==> src/rtl/alu_pkg.sv <==
// rtl/alu_pkg.sv - shared widths, ALU select codes and driver FSM states
// Contents:
//   ALU_N, ALU_M : default operand and result widths of the ALU operand interface
//   alu_sel_t    : 3-bit ALU select
//   SEL_*        : select codes for the eight ALU operations
//   drv_state_e  : command driver FSM states
package alu_pkg;

    localparam int ALU_N = 8;
    localparam int ALU_M = 16;

    typedef logic [2:0] alu_sel_t;

    localparam alu_sel_t SEL_ADD = 3'b000;  // A + B, carry kept in the wide result
    localparam alu_sel_t SEL_SUM = 3'b001;  // A + B modulo 2^N
    localparam alu_sel_t SEL_SUB = 3'b010;  // A - B at result width
    localparam alu_sel_t SEL_MUL = 3'b011;  // A * B
    localparam alu_sel_t SEL_AND = 3'b100;
    localparam alu_sel_t SEL_OR  = 3'b101;
    localparam alu_sel_t SEL_XOR = 3'b110;
    localparam alu_sel_t SEL_SHL = 3'b111;  // A << B[2:0]

    typedef enum logic {
        IDLE = 1'b0,
        WAIT = 1'b1
    } drv_state_e;

endpackage

==> src/rtl/alu_rsp_fifo.sv <==
// rtl/alu_rsp_fifo.sv - synchronous response FIFO
// Ports:
//   clk, rst_n : clock, asynchronous active-low reset (empties the FIFO)
//   push, din  : write din when push and not full
//   pop, dout  : dout is the head entry; pop discards it when not empty
//   count      : number of stored entries (0..DEPTH)
//   full/empty : status flags
module alu_rsp_fifo #(
    parameter  int WIDTH = 19,
    parameter  int DEPTH = 2,
    localparam int AW    = $clog2(DEPTH)
) (
    input  logic             clk,
    input  logic             rst_n,
    input  logic             push,
    input  logic             pop,
    input  logic [WIDTH-1:0] din,
    output logic [WIDTH-1:0] dout,
    output logic [AW:0]      count,
    output logic             full,
    output logic             empty
);

    logic [WIDTH-1:0] mem [DEPTH];
    // One extra pointer bit distinguishes full from empty when the
    // index bits are equal.
    logic [AW:0] wr_ptr;
    logic [AW:0] rd_ptr;
    logic        do_push;
    logic        do_pop;

    assign count   = wr_ptr - rd_ptr;
    assign full    = (count == (AW+1)'(DEPTH));
    assign empty   = (count == '0);
    assign do_push = push && !full;
    assign do_pop  = pop && !empty;
    assign dout    = mem[rd_ptr[AW-1:0]];

    always_ff @(posedge clk or negedge rst_n) begin
        if (!rst_n) begin
            wr_ptr <= '0;
            rd_ptr <= '0;
        end else begin
            if (do_push) begin
                wr_ptr <= wr_ptr + 1'b1;
            end
            if (do_pop) begin
                rd_ptr <= rd_ptr + 1'b1;
            end
        end
    end

    // Storage needs no reset: an entry is only observed after it is written.
    always_ff @(posedge clk) begin
        if (do_push) begin
            mem[wr_ptr[AW-1:0]] <= din;
        end
    end

endmodule

==> src/rtl/alu_cmd_driver.sv <==
// rtl/alu_cmd_driver.sv - clocked command front end for the combinational ALU
// Ports:
//   clk, rst_n                   : clock, asynchronous active-low reset
//   cmd_valid/ready, cmd_a/b/sel : operation command port
//   alu_a, alu_b, alu_sel        : registered operands driven into the ALU
//   alu_out                      : ALU result, sampled after SETTLE cycles
//   rsp_valid/ready, rsp_data/sel: result port, head of the response FIFO
//   op_count                     : results pushed, wrapping
//   busy                         : operation in flight or results queued
module alu_cmd_driver
    import alu_pkg::*;
#(
    parameter int N         = ALU_N,
    parameter int M         = ALU_M,
    parameter int SETTLE    = 1,
    parameter int RSP_DEPTH = 2,
    parameter int CNT_W     = 16
) (
    input  logic             clk,
    input  logic             rst_n,
    input  logic             cmd_valid,
    output logic             cmd_ready,
    input  logic [N-1:0]     cmd_a,
    input  logic [N-1:0]     cmd_b,
    input  logic [2:0]       cmd_sel,
    output logic [N-1:0]     alu_a,
    output logic [N-1:0]     alu_b,
    output logic [2:0]       alu_sel,
    input  logic [M-1:0]     alu_out,
    output logic             rsp_valid,
    input  logic             rsp_ready,
    output logic [M-1:0]     rsp_data,
    output logic [2:0]       rsp_sel,
    output logic [CNT_W-1:0] op_count,
    output logic             busy
);

    localparam int AW = $clog2(RSP_DEPTH);
    localparam int FW = M + 3;

    if (SETTLE < 1 || SETTLE > 15) begin : g_bad_settle
        $error("alu_cmd_driver: SETTLE must be in 1..15");
    end
    if (RSP_DEPTH < 2 || (RSP_DEPTH & (RSP_DEPTH - 1)) != 0) begin : g_bad_depth
        $error("alu_cmd_driver: RSP_DEPTH must be a power of 2 and at least 2");
    end

    drv_state_e    state;
    logic [3:0]    settle_cnt;
    logic          push;
    logic          pop;
    logic          accept;
    logic [FW-1:0] fifo_dout;
    logic [AW:0]   fifo_count;
    logic          fifo_full;
    logic          fifo_empty;

    // Sampling happens on the last WAIT cycle; alu_out reaches outputs only
    // through the FIFO storage, so there is no combinational path.
    assign push   = (state == WAIT) && (settle_cnt == 4'd0);
    assign pop    = rsp_ready && !fifo_empty;
    // A pop on the same edge frees the slot the accepted command will need.
    assign cmd_ready = (state == IDLE) && (!fifo_full || rsp_ready);
    assign accept    = cmd_valid && cmd_ready;

    assign rsp_valid = !fifo_empty;
    assign rsp_data  = fifo_dout[FW-1:3];
    assign rsp_sel   = fifo_dout[2:0];
    assign busy      = (state != IDLE) || (fifo_count != '0);

    always_ff @(posedge clk or negedge rst_n) begin
        if (!rst_n) begin
            state      <= IDLE;
            alu_a      <= '0;
            alu_b      <= '0;
            alu_sel    <= '0;
            settle_cnt <= 4'd0;
            op_count   <= '0;
        end else begin
            case (state)
                IDLE: begin
                    if (accept) begin
                        alu_a      <= cmd_a;
                        alu_b      <= cmd_b;
                        alu_sel    <= cmd_sel;
                        settle_cnt <= 4'(SETTLE - 1);
                        state      <= WAIT;
                    end
                end
                WAIT: begin
                    if (settle_cnt != 4'd0) begin
                        settle_cnt <= settle_cnt - 4'd1;
                    end else begin
                        op_count <= op_count + CNT_W'(1);
                        state    <= IDLE;
                    end
                end
                default: state <= IDLE;
            endcase
        end
    end

    alu_rsp_fifo #(
        .WIDTH (FW),
        .DEPTH (RSP_DEPTH)
    ) u_rsp_fifo (
        .clk   (clk),
        .rst_n (rst_n),
        .push  (push),
        .pop   (pop),
        .din   ({alu_out, alu_sel}),
        .dout  (fifo_dout),
        .count (fifo_count),
        .full  (fifo_full),
        .empty (fifo_empty)
    );

endmodule

==> config.mk <==
export PLATFORM = ihp-sg13g2
export DESIGN_NAME = alu_cmd_driver
export DESIGN_NICKNAME = d
export VERILOG_FILES = /design/src/rtl/alu_pkg.sv /design/src/rtl/alu_rsp_fifo.sv /design/src/rtl/alu_cmd_driver.sv
export SDC_FILE = /design/constraint.sdc
export NUM_CORES = 1
export LEC_CHECK = 0
export ABC_CLOCK_PERIOD_IN_PS = 3700
export BUFFER_PORTS_ARGS = -buffer_cell sg13g2_buf_2
export CORE_ASPECT_RATIO = 1.5
export CORE_MARGIN = 20
export CORE_UTILIZATION = 55
export DETAILED_ROUTE_END_ITERATION = 8
export MAX_ROUTING_LAYER = Metal4
export PLACE_DENSITY = 0.8
export SLEW_MARGIN = 20
export SYNTH_ARGS = -nofsm -noshare
export SYNTH_HDL_FRONTEND = slang
export SYNTH_SLANG_ARGS = --single-unit
==> constraint.sdc <==
create_clock -name clk -period 3.7 [get_ports clk]
set_clock_uncertainty 0.2 [all_clocks]
set_input_delay 0.555 -clock clk [delete_from_list [all_inputs] [get_ports clk]]
set_output_delay 0.555 -clock clk [all_outputs]
set_load 0.005 [all_outputs]
==> ihp-sg13g2_excerpts/config.mk <==
# Excerpt of ihp-sg13g2/config.mk
# A value set with ?= is a default, which the design's own settings replace.
export DONT_USE_CELLS += \
sg13g2_lgcp_1 \
sg13g2_sighold \
sg13g2_slgcp_1 \
sg13g2_dfrbp_2
export CORE_MARGIN ?= 17.5
export PLACE_DENSITY ?= 0.65
export MIN_ROUTING_LAYER    ?= Metal2
export MAX_ROUTING_LAYER    ?= Metal5
==> ihp-sg13g2_excerpts/tech.lef <==
# Excerpt of ihp-sg13g2/lef/sg13g2_tech.lef
LAYER Metal2
  TYPE ROUTING ;
  DIRECTION VERTICAL ;
  PITCH 0.48 ;
  WIDTH 0.20 ;
END Metal2
LAYER Metal3
  TYPE ROUTING ;
  DIRECTION HORIZONTAL ;
  PITCH 0.42 ;
  WIDTH 0.20 ;
END Metal3
LAYER Metal4
  TYPE ROUTING ;
  DIRECTION VERTICAL ;
  PITCH 0.48 ;
  WIDTH 0.20 ;
END Metal4
LAYER Metal5
  TYPE ROUTING ;
  DIRECTION HORIZONTAL ;
  PITCH 0.42 ;
  WIDTH 0.20 ;
END Metal5
# Excerpt of ihp-sg13g2/lef/sg13g2_stdcell.lef
SITE CoreSite
  CLASS CORE ;
  SIZE 0.48 BY 3.78 ;
END CoreSite
==> ihp-sg13g2_excerpts/setRC.tcl <==
# Excerpt of ihp-sg13g2/setRC.tcl
# kohm/um and pF/um, for estimates until the routed wires are extracted.
set_layer_rc -layer Metal2 -resistance 2.53519E-03 -capacitance 1.69121E-04
set_layer_rc -layer Metal3 -resistance 1.54329E-03 -capacitance 1.82832E-04
set_layer_rc -layer Metal4 -resistance 6.31424E-04 -capacitance 1.66454E-04
set_layer_rc -layer Metal5 -resistance 6.84051E-04 -capacitance 8.57431E-05
set_wire_rc -signal -resistance 2.07259E-03 -capacitance 1.73072E-04
set_wire_rc -clock -resistance 2.48603E-03 -capacitance 1.44812E-04
==> ihp-sg13g2_excerpts/cells.lib <==
/* Parts of the Liberty data used for synthesis and timing (excerpt, values as in the source). It
   holds, for a selection of cell families, the type with the most instances after synthesis of run
   1. Some cells of the worst setup path after layout of run 1 are included. Delay tables are given
   for some arcs of that path. Where several tables fit an arc's edges, the slowest sets its delay;
   tables that set no delay on this path are left out. Everything else is left out. */
/* ihp-sg13g2/lib/sg13g2_stdcell_typ_1p20V_25C.lib */
library (sg13g2_stdcell_typ_1p20V_25C) {
  delay_model : table_lookup;
  capacitive_load_unit (1,pf);
  leakage_power_unit : "1pW";
  time_unit : "1ns";
  voltage_unit : "1V";
  nom_temperature : 25;
  nom_voltage : 1.2;
  operating_conditions (sg13g2_stdcell_typ_1p20V_25C) {
    process : 1;
    temperature : 25;
    voltage : 1.2;
  }
  lu_table_template (TIMING_DELAY_7x7ds1) {
    variable_1 : input_net_transition;
    variable_2 : total_output_net_capacitance;
  }
  cell (sg13g2_buf_2) {
    area : 9.072;
    pin (X) {
      direction : "output";
      function : "A";
      timing () {
        related_pin : "A";
        timing_sense : positive_unate;
        timing_type : combinational;
        cell_fall (TIMING_DELAY_7x7ds1) {
          index_1 ("0.0186, 0.0966, 0.174, 0.3294, 0.6408, 1.263, 2.5074");
          index_2 ("0.001, 0.0468, 0.078, 0.1296, 0.216, 0.36, 0.6");
          values ( \
            "0.0610477, 0.122568, 0.157706, 0.215185, 0.311077, 0.470558, 0.736255", \
            "0.0973287, 0.160149, 0.195372, 0.252816, 0.348678, 0.508213, 0.773823", \
            "0.121182, 0.185907, 0.221283, 0.278717, 0.374545, 0.533945, 0.799671", \
            "0.154834, 0.224317, 0.259635, 0.317004, 0.4127, 0.572011, 0.837483", \
            "0.200369, 0.278554, 0.314848, 0.371552, 0.466412, 0.625818, 0.890958", \
            "0.25536, 0.348347, 0.386094, 0.442896, 0.537948, 0.696205, 0.961124", \
            "0.323575, 0.436744, 0.478766, 0.539276, 0.635419, 0.794093, 1.05872" \
          );
        }
      }
    }
    pin (A) {
      direction : "input";
      capacitance : 0.00261926;
    }
  }
  cell (sg13g2_dfrbpq_1) {
    area : 48.9888;
    cell_leakage_power : 510.516;
    pin (Q) {
      direction : "output";
      function : "IQ";
      timing () {
        related_pin : "CLK";
        timing_sense : non_unate;
        timing_type : rising_edge;
        cell_rise (TIMING_DELAY_7x7ds1) {
          index_1 ("0.0186, 0.0966, 0.174, 0.3294, 0.6408, 1.263, 2.5074");
          index_2 ("0.001, 0.0234, 0.039, 0.0648, 0.108, 0.18, 0.3");
          values ( \
            "0.156312, 0.221556, 0.264872, 0.336742, 0.456284, 0.655461, 0.98727", \
            "0.193883, 0.259702, 0.303134, 0.374646, 0.494267, 0.693571, 1.02603", \
            "0.219552, 0.28525, 0.328671, 0.400172, 0.519756, 0.718981, 1.05283", \
            "0.258003, 0.323679, 0.367198, 0.438686, 0.558207, 0.75734, 1.0894", \
            "0.313349, 0.378983, 0.422406, 0.494019, 0.613563, 0.812697, 1.14462", \
            "0.389671, 0.455303, 0.498808, 0.570266, 0.689911, 0.889149, 1.22102", \
            "0.492522, 0.55849, 0.601935, 0.673454, 0.793027, 0.992345, 1.32417" \
          );
        }
      }
    }
    pin (CLK) {
      direction : "input";
      capacitance : 0.00276968;
    }
    pin (D) {
      direction : "input";
      capacitance : 0.00141962;
    }
    pin (RESET_B) {
      direction : "input";
      capacitance : 0.00508666;
    }
    ff (IQ,IQN) {
      clear : "RESET_B'";
      clocked_on : "CLK";
      next_state : "D";
    }
  }
  cell (sg13g2_mux2_1) {
    area : 18.144;
    cell_leakage_power : 246.339;
    pin (X) {
      direction : "output";
      function : "(!S*A0)+(S*A1)";
      timing () {
        related_pin : "S";
        timing_sense : negative_unate;
        timing_type : combinational;
        when : "(A0 * !A1)";
        cell_fall (TIMING_DELAY_7x7ds1) {
          index_1 ("0.0186, 0.0966, 0.174, 0.3294, 0.6408, 1.263, 2.5074");
          index_2 ("0.001, 0.0234, 0.039, 0.0648, 0.108, 0.18, 0.3");
          values ( \
            "0.138607, 0.204684, 0.240811, 0.299048, 0.395457, 0.555442, 0.821987", \
            "0.171992, 0.237997, 0.274246, 0.332492, 0.428918, 0.58914, 0.855724", \
            "0.193266, 0.259153, 0.295551, 0.353757, 0.450214, 0.610351, 0.876965", \
            "0.223782, 0.289763, 0.326061, 0.384371, 0.480781, 0.640974, 0.90745", \
            "0.268417, 0.334422, 0.370815, 0.429111, 0.525507, 0.685743, 0.952196", \
            "0.330238, 0.396961, 0.433315, 0.491585, 0.588106, 0.748273, 1.01484", \
            "0.412935, 0.481315, 0.517845, 0.576458, 0.672935, 0.833431, 1.0999" \
          );
        }
      }
    }
    pin (A0) {
      direction : "input";
      capacitance : 0.00278055;
    }
    pin (A1) {
      direction : "input";
      capacitance : 0.00288461;
    }
    pin (S) {
      direction : "input";
      capacitance : 0.00505031;
    }
  }
  cell (sg13g2_xnor2_1) {
    area : 14.5152;
    cell_leakage_power : 194.767;
    pin (Y) {
      direction : "output";
      function : "!(A^B)";
    }
    pin (A) {
      direction : "input";
      capacitance : 0.00562179;
    }
    pin (B) {
      direction : "input";
      capacitance : 0.00508831;
    }
  }
}
Yosys cells after proc, flatten, opt, wreduce, memory -nomap -nowiden
Memories as Yosys holds them, arrays and structs flattened.
Cells that the tools add are included.
- add/sub/neg operators: 5
- eq/ne operators: 3
- multiplexer cells: 8
- bitwise operators: 2
- reduce and logical (&&, ||, !) cells: 17
- operators by type and width (cell ; number):
    $add A16 B1 Y16 const B ; 1
    $mux W4 ; 2
    $pmux W4 S2 ; 1
    $logic_and A1 B1 Y1 ; 6
    $reduce_and A2 Y1 ; 3
    $add A2 B1 Y2 const B ; 2
    $logic_not A4 Y1 ; 1
    $mux W1 ; 4
    $reduce_bool A4 Y1 ; 1
    $sub A4 B1 Y4 const B ; 1
    $eq A2 B2 Y1 const B ; 1
    $logic_not A1 Y1 ; 2
    $logic_not A2 Y1 ; 1
    $logic_or A1 B1 Y1 ; 2
    $ne A2 B1 Y1 const B ; 1
    $ne A2 B2 Y1 const B ; 1
    $not A1 Y1 ; 2
    $pmux W1 S2 ; 1
    $reduce_bool A2 Y1 ; 1
    $sub A2 B2 Y2 ; 1
- register bits after elaboration: 44
- bits in writable memories: 38
- bits of input ports: 39
- output and inout port bits: 57
- logic and storage cells: 44
- memories: 1
- memories (name ; depth ; width ; rd ports ; clocked after Yosys merged registers in ; write ports ; line ; text):
    u_rsp_fifo.mem ; 2 ; 19 ; 1 ; 0 ; 1 ; alu_rsp_fifo.sv:24 ; logic [WIDTH-1:0] mem [DEPTH];

Logic depth before layout (Yosys ltp)
Gate-level depths: netlist of run 1.
- word-level depth: 8
- mapped depth: 6
- depth with buffers taken out: 4

Cells and area by module
Synthesis of run 1 repeated with hierarchy kept, for this count alone.
- cells, all modules: 269
- area, all modules: 6580.8 um^2
- by module, submodules not included (module ; times used ; cells an instance ; area an instance (um^2)):
    alu_rsp_fifo ; 1 ; 134 ; 3521.8
    alu_cmd_driver ; 1 ; 135 ; 3059.1

Worst setup path before layout of run 1
No wires, ideal clock.
- kind: input to register
- start: in rsp_ready
- end: reg alu_a[0]
- data arrival time: 1.280 ns
- path slack: 2.098 ns
- stages: 5
- path buffers: 1
- cell sequence: inv_1 > and3_1 > nor3_1 > buf_1 > mux2_1
- word-level cells in the longest chain between the ends: 4
- RTL lines (element ; line ; text):
    start: declaration ; alu_cmd_driver.sv:31 ; input logic rsp_ready,
    $logic_or A1 B1 Y1 ; alu_cmd_driver.sv:63 ; assign cmd_ready = (state == IDLE) && (!fifo_full || rsp_ready);
    $logic_and A1 B1 Y1 ; alu_cmd_driver.sv:63 ;
    $logic_and A1 B1 Y1 ; alu_cmd_driver.sv:64 ; assign accept = cmd_valid && cmd_ready;
    $reduce_and A2 Y1 (no line) ; n/a ;
    end signal: assignment ; alu_cmd_driver.sv:83 ; alu_a <= cmd_a;
    end: declaration ; alu_cmd_driver.sv:26 ; output logic [N-1:0] alu_a,
Every way passes these cells.
A chain may end at the register's enable or synchronous reset.

Worst setup path after layout of run 1
- start: reg u_rsp_fifo.rd_ptr[0]
- end: out rsp_data[15]
- word-level cells in the longest chain between the ends: 1
- RTL lines (element ; line ; text):
    start: declaration ; alu_rsp_fifo.sv:28 ; logic [AW:0] rd_ptr;
    start signal: assignment ; alu_rsp_fifo.sv:48 ; rd_ptr <= rd_ptr + 1'b1;
    $mem_v2 Z2 W19 ; n/a ;
    end: declaration ; alu_cmd_driver.sv:32 ; output logic [M-1:0] rsp_data,
Every way passes these cells.

The excerpt's cells in the synthesized netlist of run 1
- cells by type (cell ; number ; area (um^2)):
    dfrbpq_1 ; 82 ; 4017.1
    mux2_1 ; 76 ; 1378.9
    xnor2_1 ; 13 ; 188.7
    buf_2 ; 3 ; 27.2
    other types (24) ; 83 ; 820.1
    all cells ; 257 ; 6432.0

Slew, load and delay along the final worst setup path of run 1
Extracted parasitics: loads include the wires, and delays are computed at the effective capacitance, not at the whole load.
- kind: register to output
- launch clock arrival: 0.3331 ns
- arc by arc (cell ; timing arc ; edges ; input wire delay (ns) ; input transition (ns) ; fanout ; output load (pF) ; cell delay (ns)):
    dfrbpq_1 ; CLK -> Q ; rise -> rise ; 0.0000 ; 0.0330 ; 5 ; 0.0245 ; 0.2314
    buf_1 ; A -> X ; rise -> rise ; 0.0004 ; 0.1054 ; 7 ; 0.0475 ; 0.2185
    buf_1 ; A -> X ; rise -> rise ; 0.0004 ; 0.1982 ; 8 ; 0.0580 ; 0.2713
    mux2_1 ; S -> X ; rise -> fall ; 0.0005 ; 0.2409 ; 1 ; 0.0075 ; 0.2255
    buf_2 ; A -> X ; fall -> fall ; 0.0001 ; 0.0466 ; 1 ; 0.0080 ; 0.0835
- data arrival time: 1.3648 ns
- data required time: 2.9450 ns
- path slack: 1.5802 ns

==> flow_summary.yaml, run 1 <==
critical_path:
  crit_buf_inv: 3
  crit_path_frequent_cell: "buf_1"
  cp-end-kind: "primary output"
  required_ns: 2.94
  cp-start-kind: "register"
  cp_cell_sequence: "buf_1, buf_1, mux2_1, buf_2"
  slowest_stage: "buf_1"
  crit_path_max_fanout: 8
  arrival_ns: 1.36
  path_class: "register to primary output"
  critical-path-top-delay-family: "buffers and inverters"
  cp_slowest_stage_delay_ns: 0.27
logic_synthesis:
  synth_top_area_share_pct: 62.5
  synth-seq-cells: 82
  ys_types: 28
  netlist_area_sq_um: 6430
  syn_avg_cell_area_sq_um: 25.0
  yosys.area.top_type: "dfrbpq_1"
  yosys_warnings: 1
  yosysSeqAreaShare_pct: 62.5
  yosys-top-cells-area: "dfrbpq_1 (62%), mux2_1 (21%), xnor2_1 (2.9%), xor2_1 (1.8%), nand2_1 (1.2%)"
  syn_inst: 257
sta:
  drv_slew: 0
  rsz0062_at_grt: "false"
  layout_min_cycle_time_ns: 2.12
  period_share_pct: 57.3
  drv_fanout: 1
  hold_viol: 0
  finalSetupViolations: 0
  tns_ns: 0
  slew-limit-headroom_pct: 72.6
  max_freq_mhz: 472
  tightestPinTransition_ns: 0.687
run:
  cap_violations: 0
finish:
  area_growth_pct: 25.0
  layout_commonest_cell: "buf_2"
  fin_nets: 451
  fin_util_pct: 71.2
  layout_common_cells: "buf_2 (97), dfrbpq_1 (82), mux2_1 (76)"
  antenna_cells: 0
  drive_gt1_share_pct: 27.4
clock_network:
  clock-root-buffer: "buf_4"
  cts_buffer_depth: 2
  h-tree-depth: 4
  cts_resized: 0
  cts_tree: "built"
  path_clk_slew_ns: 0.03
  cts_hold_buf: 0
  cts_setup_buffers: 0
  cts_made_buffers: 17
  clock-sinks: 82
  clkLatencyLatePin_ns: 0.34
floorplan:
  die_x_um: 128
  initial_core_util_pct: 57.0
  fp.dieH_um: 172
  coreArea_sq_um: 11300
  die_area_sq_um: 22100
  tap_cells: 0
  ios: 96
  fp-row-count: 34
drt:
  wl_metal2_mm: 6.65
  dr.pass1.iters: 4
  wl_per_cell_um: 26.2
  drc_errors: 0
  routed-wl-metal3_mm: 4.44
  viasPerCell: 5.28
  dr_total_vias: 2238
  wl_mm: 11.1
  drt_iter0_markers: 71
  wl_metal4_um: 25
  antenna_left: 0
min_path:
  hp-class: "register to register"
outcome:
  violations: "max-fanout violations"
  status: "complete, but fails checks"
placement:
  gp_congestion: 0.686
  place_hpwl_mm: 8.75
  port_buffers: 95
power:
  leakagePower_nw: 256
  vdd_drop_max_v: 0.00953
  power_density_nw_per_um2: 426
grt:
  grt_max_degree: 17
  grtUsageTotal_pct: 9.85
  grt_pass1_vias: 2443
  grt_pass1_wl_mm: 16.7
  antenna_found_initial: 0
  overflow: 0
## registers in the layout (all words and copies together) (netlist names)
register / count
u_rsp_fifo.mem: 38
op_count: 16
alu_a: 8
alu_b: 8
settle_cnt: 4
alu_sel: 3
u_rsp_fifo.rd_ptr: 2
u_rsp_fifo.wr_ptr: 2
state: 1
## cells in the mapped netlist
library cell	number
a21o_1	3
a21oi_1	1
and2_1	2
and3_1	3
and4_1	2
buf_1	7
buf_2	3
buf_4	2
dfrbpq_1	82
inv_1	5
mux2_1	76
nand2_1	11
nand2b_1	1
nand2b_2	1
nand3_1	5
nand3b_1	1
nand4_1	5
nor2_1	5
nor2b_1	4
nor3_1	6
nor4_1	4
nor4_2	1
o21ai_1	3
or2_1	1
or3_1	1
tiehi	1
xnor2_1	13
xor2_1	8
## routing by layer
metal   track usage, %  up-vias  part of all wire [%]
Metal5               -        -                     0
Metal4               0        0                  0.23
Metal3            10.1        6                    40
Metal2            19.4      984                    60
Metal1               -     1248                     -
## through the flow
stage / setup slack (ns) / cell area (sq um) / cells / hold WS [ns] / power [mW]
2_1_floorplan: 2.10 / 6700 / 294 / 0.0635 / 2.49
3_3_place_gp: 1.48 / 7580 / 393 / 0.0672 / 2.86
3_5_place_dp: 1.44 / 7580 / 393 / 0.0673 / 2.89
4_1_cts: 1.55 / 8040 / 424 / 0.0810 / 3.46
5_1_grt: 1.47 / 8040 / 424 / 0.0918 / 3.59
6_report: 1.58 / 8040 / 424 / 0.0778 / 3.42
## report_power, final
group | total, mW | switching [mW] | internal (mW)
Clock | 0.566 | 0.229 | 0.337
Sequential | 1.90 | 0.167 | 1.73
Combinational | 0.958 | 0.353 | 0.605
Total | 3.42 | 0.749 | 2.68
## cell families after synthesis
logic type      count (synthesis)  share of synthesized area [%]
compound gates                  7                           1.16
xor+xnor                       21                           4.74
buf+inv                        17                           2.09
flops                          82                           62.5
mux                            76                           21.4
other cells                     1                          0.113
simple gates                   53                           8.01
## final cells by class
cell class                      count  area, sq um
Multi-Input combinational cell    157         2270
Inverter                            5         27.2
Sequential cell                    82         4020
Fill cell                         512         3250
Clock inverter                     14         76.2
Timing Repair Buffer              111          982
Clock buffer                       17          392
Tie cell                           38          276
## worst paths after layout
kind                                                        from                       end  cells past startpoint  slack [ns]
worst max-delay path            u_rsp_fifo.rd_ptr[0]$_DFFE_PN0P_              rsp_data[15]                      4        1.58
worst min-delay path                    op_count[15]$_DFFE_PN0P_  op_count[15]$_DFFE_PN0P_                      1        0.08
worst max register to register  u_rsp_fifo.wr_ptr[1]$_DFFE_PN0P_    alu_sel[1]$_DFFE_PN0P_                      6        1.68
worst min register to register          op_count[15]$_DFFE_PN0P_  op_count[15]$_DFFE_PN0P_                      1        0.08
max in group asynchronous                                  rst_n  op_count[10]$_DFFE_PN0P_                      3        2.54
min in group asynchronous                                  rst_n  op_count[15]$_DFFE_PN0P_                      1        0.26
## worst register-to-register path: cells and delay by family (launching register included)
kind,cells,stage delay (ns)
xor gates and xnor gates,1,0.15
buffers and inverters,2,0.47
DFF,1,0.24
muxes,1,0.19
and+or+nand+nor,2,0.66
(Power assumes the default switching activity.)
==> inputs of run 2 (changes only) <==
--- a/config.mk
+++ b/config.mk
@@ -5,14 +5,14 @@
 export SDC_FILE = /design/constraint.sdc
 export NUM_CORES = 1
 export LEC_CHECK = 0
-export ABC_CLOCK_PERIOD_IN_PS = 3700
+export ABC_CLOCK_PERIOD_IN_PS = 1750
 export BUFFER_PORTS_ARGS = -buffer_cell sg13g2_buf_2
 export CORE_ASPECT_RATIO = 1.5
 export CORE_MARGIN = 20
-export CORE_UTILIZATION = 55
+export CORE_UTILIZATION = 48
 export DETAILED_ROUTE_END_ITERATION = 8
 export MAX_ROUTING_LAYER = Metal4
-export PLACE_DENSITY = 0.8
+export PLACE_DENSITY = 0.74
 export SLEW_MARGIN = 20
 export SYNTH_ARGS = -nofsm -noshare
 export SYNTH_HDL_FRONTEND = slang
==> constraint.sdc (replaced) <==
create_clock -name clk -period 1.75 [get_ports clk]
set_clock_uncertainty 0.2 [all_clocks]
set_input_delay 0.2625 -clock clk [delete_from_list [all_inputs] [get_ports clk]]
set_output_delay 0.2625 -clock clk [all_outputs]
set_load 0.005 [all_outputs]
==> run 2 against run 1 <==
The flow still finishes with violations (max-fanout violations). Total power up 120%. Sequential power up 110%. Hold slack better by 0.0055 ns. Global-route usage down 0.33 points. Register-to-register slack worse by 1.5 ns. Utilization down 2.9 points. Sequential cell count unchanged. Die area up 11%. Critical path depth unchanged.
==> flow_summary.yaml, run 2 (synthesis gave the netlist of run 1 again) <==
min_path:
  hp-class: "register to register"
critical_path:
  cp_slowest_stage_delay_ns: 0.24
  slowest_stage: "dfrbpq_1"
  cp-end-kind: "primary output"
  crit_path_max_fanout: 8
  cp-start-kind: "register"
  cp_cell_sequence: "buf_2, buf_4, mux2_1, buf_2"
  path_class: "register to primary output"
  crit_path_frequent_cell: "buf_2"
  required_ns: 1.29
  arrival_ns: 1.15
drt:
  wl_metal4_um: 119
  dr.pass1.iters: 4
  wl_metal2_mm: 6.93
  wl_mm: 12.0
  viasPerCell: 5.12
  wl_per_cell_um: 25.5
  drt_iter0_markers: 76
  drc_errors: 0
  dr_total_vias: 2402
  antenna_left: 0
  routed-wl-metal3_mm: 4.92
clock_network:
  clkLatencyLatePin_ns: 0.33
  path_clk_slew_ns: 0.03
  cts_tree: "built"
  cts_made_buffers: 17
  h-tree-depth: 4
  clock-root-buffer: "buf_4"
  cts_setup_buffers: 0
  cts_buffer_depth: 2
  clock-sinks: 82
grt:
  grt_pass1_wl_mm: 18.3
  antenna_found_initial: 0
  grt_max_degree: 17
  overflow: 0
  grt_pass1_vias: 2684
  grtUsageTotal_pct: 9.52
finish:
  antenna_cells: 0
  drive_gt1_share_pct: 26.0
  fin_util_pct: 68.3
  area_growth_pct: 36.0
  fin_nets: 496
  largest_reg_flops: 38
  layout_common_cells: "buf_2 (99), dfrbpq_1 (82), mux2_1 (76)"
  nFillCells: 563
  layout_commonest_cell: "buf_2"
run:
  cap_violations: 0
power:
  power_density_nw_per_um2: 842
  vdd_drop_max_v: 0.00682
  leakagePower_nw: 326
sta:
  max_freq_mhz: 620
  whs_ns: 0.0833
  drv_fanout: 1
  hold_viol: 0
  rsz0062_at_grt: "false"
  slew-limit-headroom_pct: 85.9
  tns_ns: 0
  layout_min_cycle_time_ns: 1.61
  tightestPinTransition_ns: 0.354
  drv_slew: 0
  period_share_pct: 92.2
  finalSetupViolations: 0
floorplan:
  die_x_um: 135
  coreArea_sq_um: 12800
  fp.dieH_um: 182
  tap_cells: 0
  ios: 96
  fp-row-count: 36
  die_area_sq_um: 24500
  initial_core_util_pct: 50.2
outcome:
  status: "complete, but fails checks"
  violations: "max-fanout violations"
placement:
  port_buffers: 95
  place_hpwl_mm: 8.80
  gp_congestion: 0.661
## run 2: final timing paths
path | endpoint | slack [ns] | cells after the start | startpoint
max reg2reg | u_rsp_fifo.mem[1][13]$_DFFE_PP_ | 0.17 | 5 | state$_DFF_PN0_
max in group asynchronous | alu_sel[2]$_DFFE_PN0P_ | 0.54 | 4 | rst_n
min reg2reg | op_count[15]$_DFFE_PN0P_ | 0.08 | 1 | op_count[15]$_DFFE_PN0P_
min in group asynchronous | op_count[12]$_DFFE_PN0P_ | 0.32 | 2 | rst_n
min | op_count[15]$_DFFE_PN0P_ | 0.08 | 1 | op_count[15]$_DFFE_PN0P_
max | rsp_data[2] | 0.14 | 4 | u_rsp_fifo.rd_ptr[0]$_DFFE_PN0P_
## run 2: final cells by class
class	count	area, sq um	area share (%)
tie	38	276	3.15
sequential	82	4020	45.9
timing repair buffer	156	1690	19.3
clock inverter	14	76.2	0.871
inverter	5	27.2	0.311
multi-input combinational	157	2270	26.0
clock buffer	17	392	4.48
## run 2: power by group
part           switching, mW  internal, mW
combinational          0.777          1.36
clock                  0.484         0.712
sequential             0.363          3.66
## run 2: per-stage QoR
| step | total power, mW | worst slack, ns | std cells | cell area [sq um] |
|---|---|---|---|---|
| finish | 7.37 | 0.136 | 469 | 8750 |
| detailed placement | 6.14 | 0.171 | 400 | 7650 |
| floorplan | 5.26 | 0.336 | 294 | 6700 |
| global route | 7.74 | 0.0466 | 469 | 8750 |
| CTS | 7.41 | 0.0169 | 469 | 8740 |
| global placement | 6.09 | 0.224 | 400 | 7650 |
## run 2: per-layer routing
| layer | vias up | track usage [%] | part of all wire [%] |
|---|---|---|---|
| Metal2 | 1046 | 18.3 | 58 |
| Metal3 | 14 | 9.96 | 41 |
| Metal4 | 0 | 0.208 | 0.99 |
| Metal1 | 1342 | - | - |
| Metal5 | - | - | 0 |
## run 2: what timing repair did
action,4_1_cts,5_1_grt
hold buffers,38,0
hold endpoints to repair,57,0
endpoints found under the setup margin,8,8
gates resized for setup,1,2
pin swaps,0,0
## run 2: critical path, delay by kind of cell (launching register included)
kind                   cells  cell delay (ns)
buffers and inverters      3             0.39
DFF                        1             0.24
muxes                      1             0.19
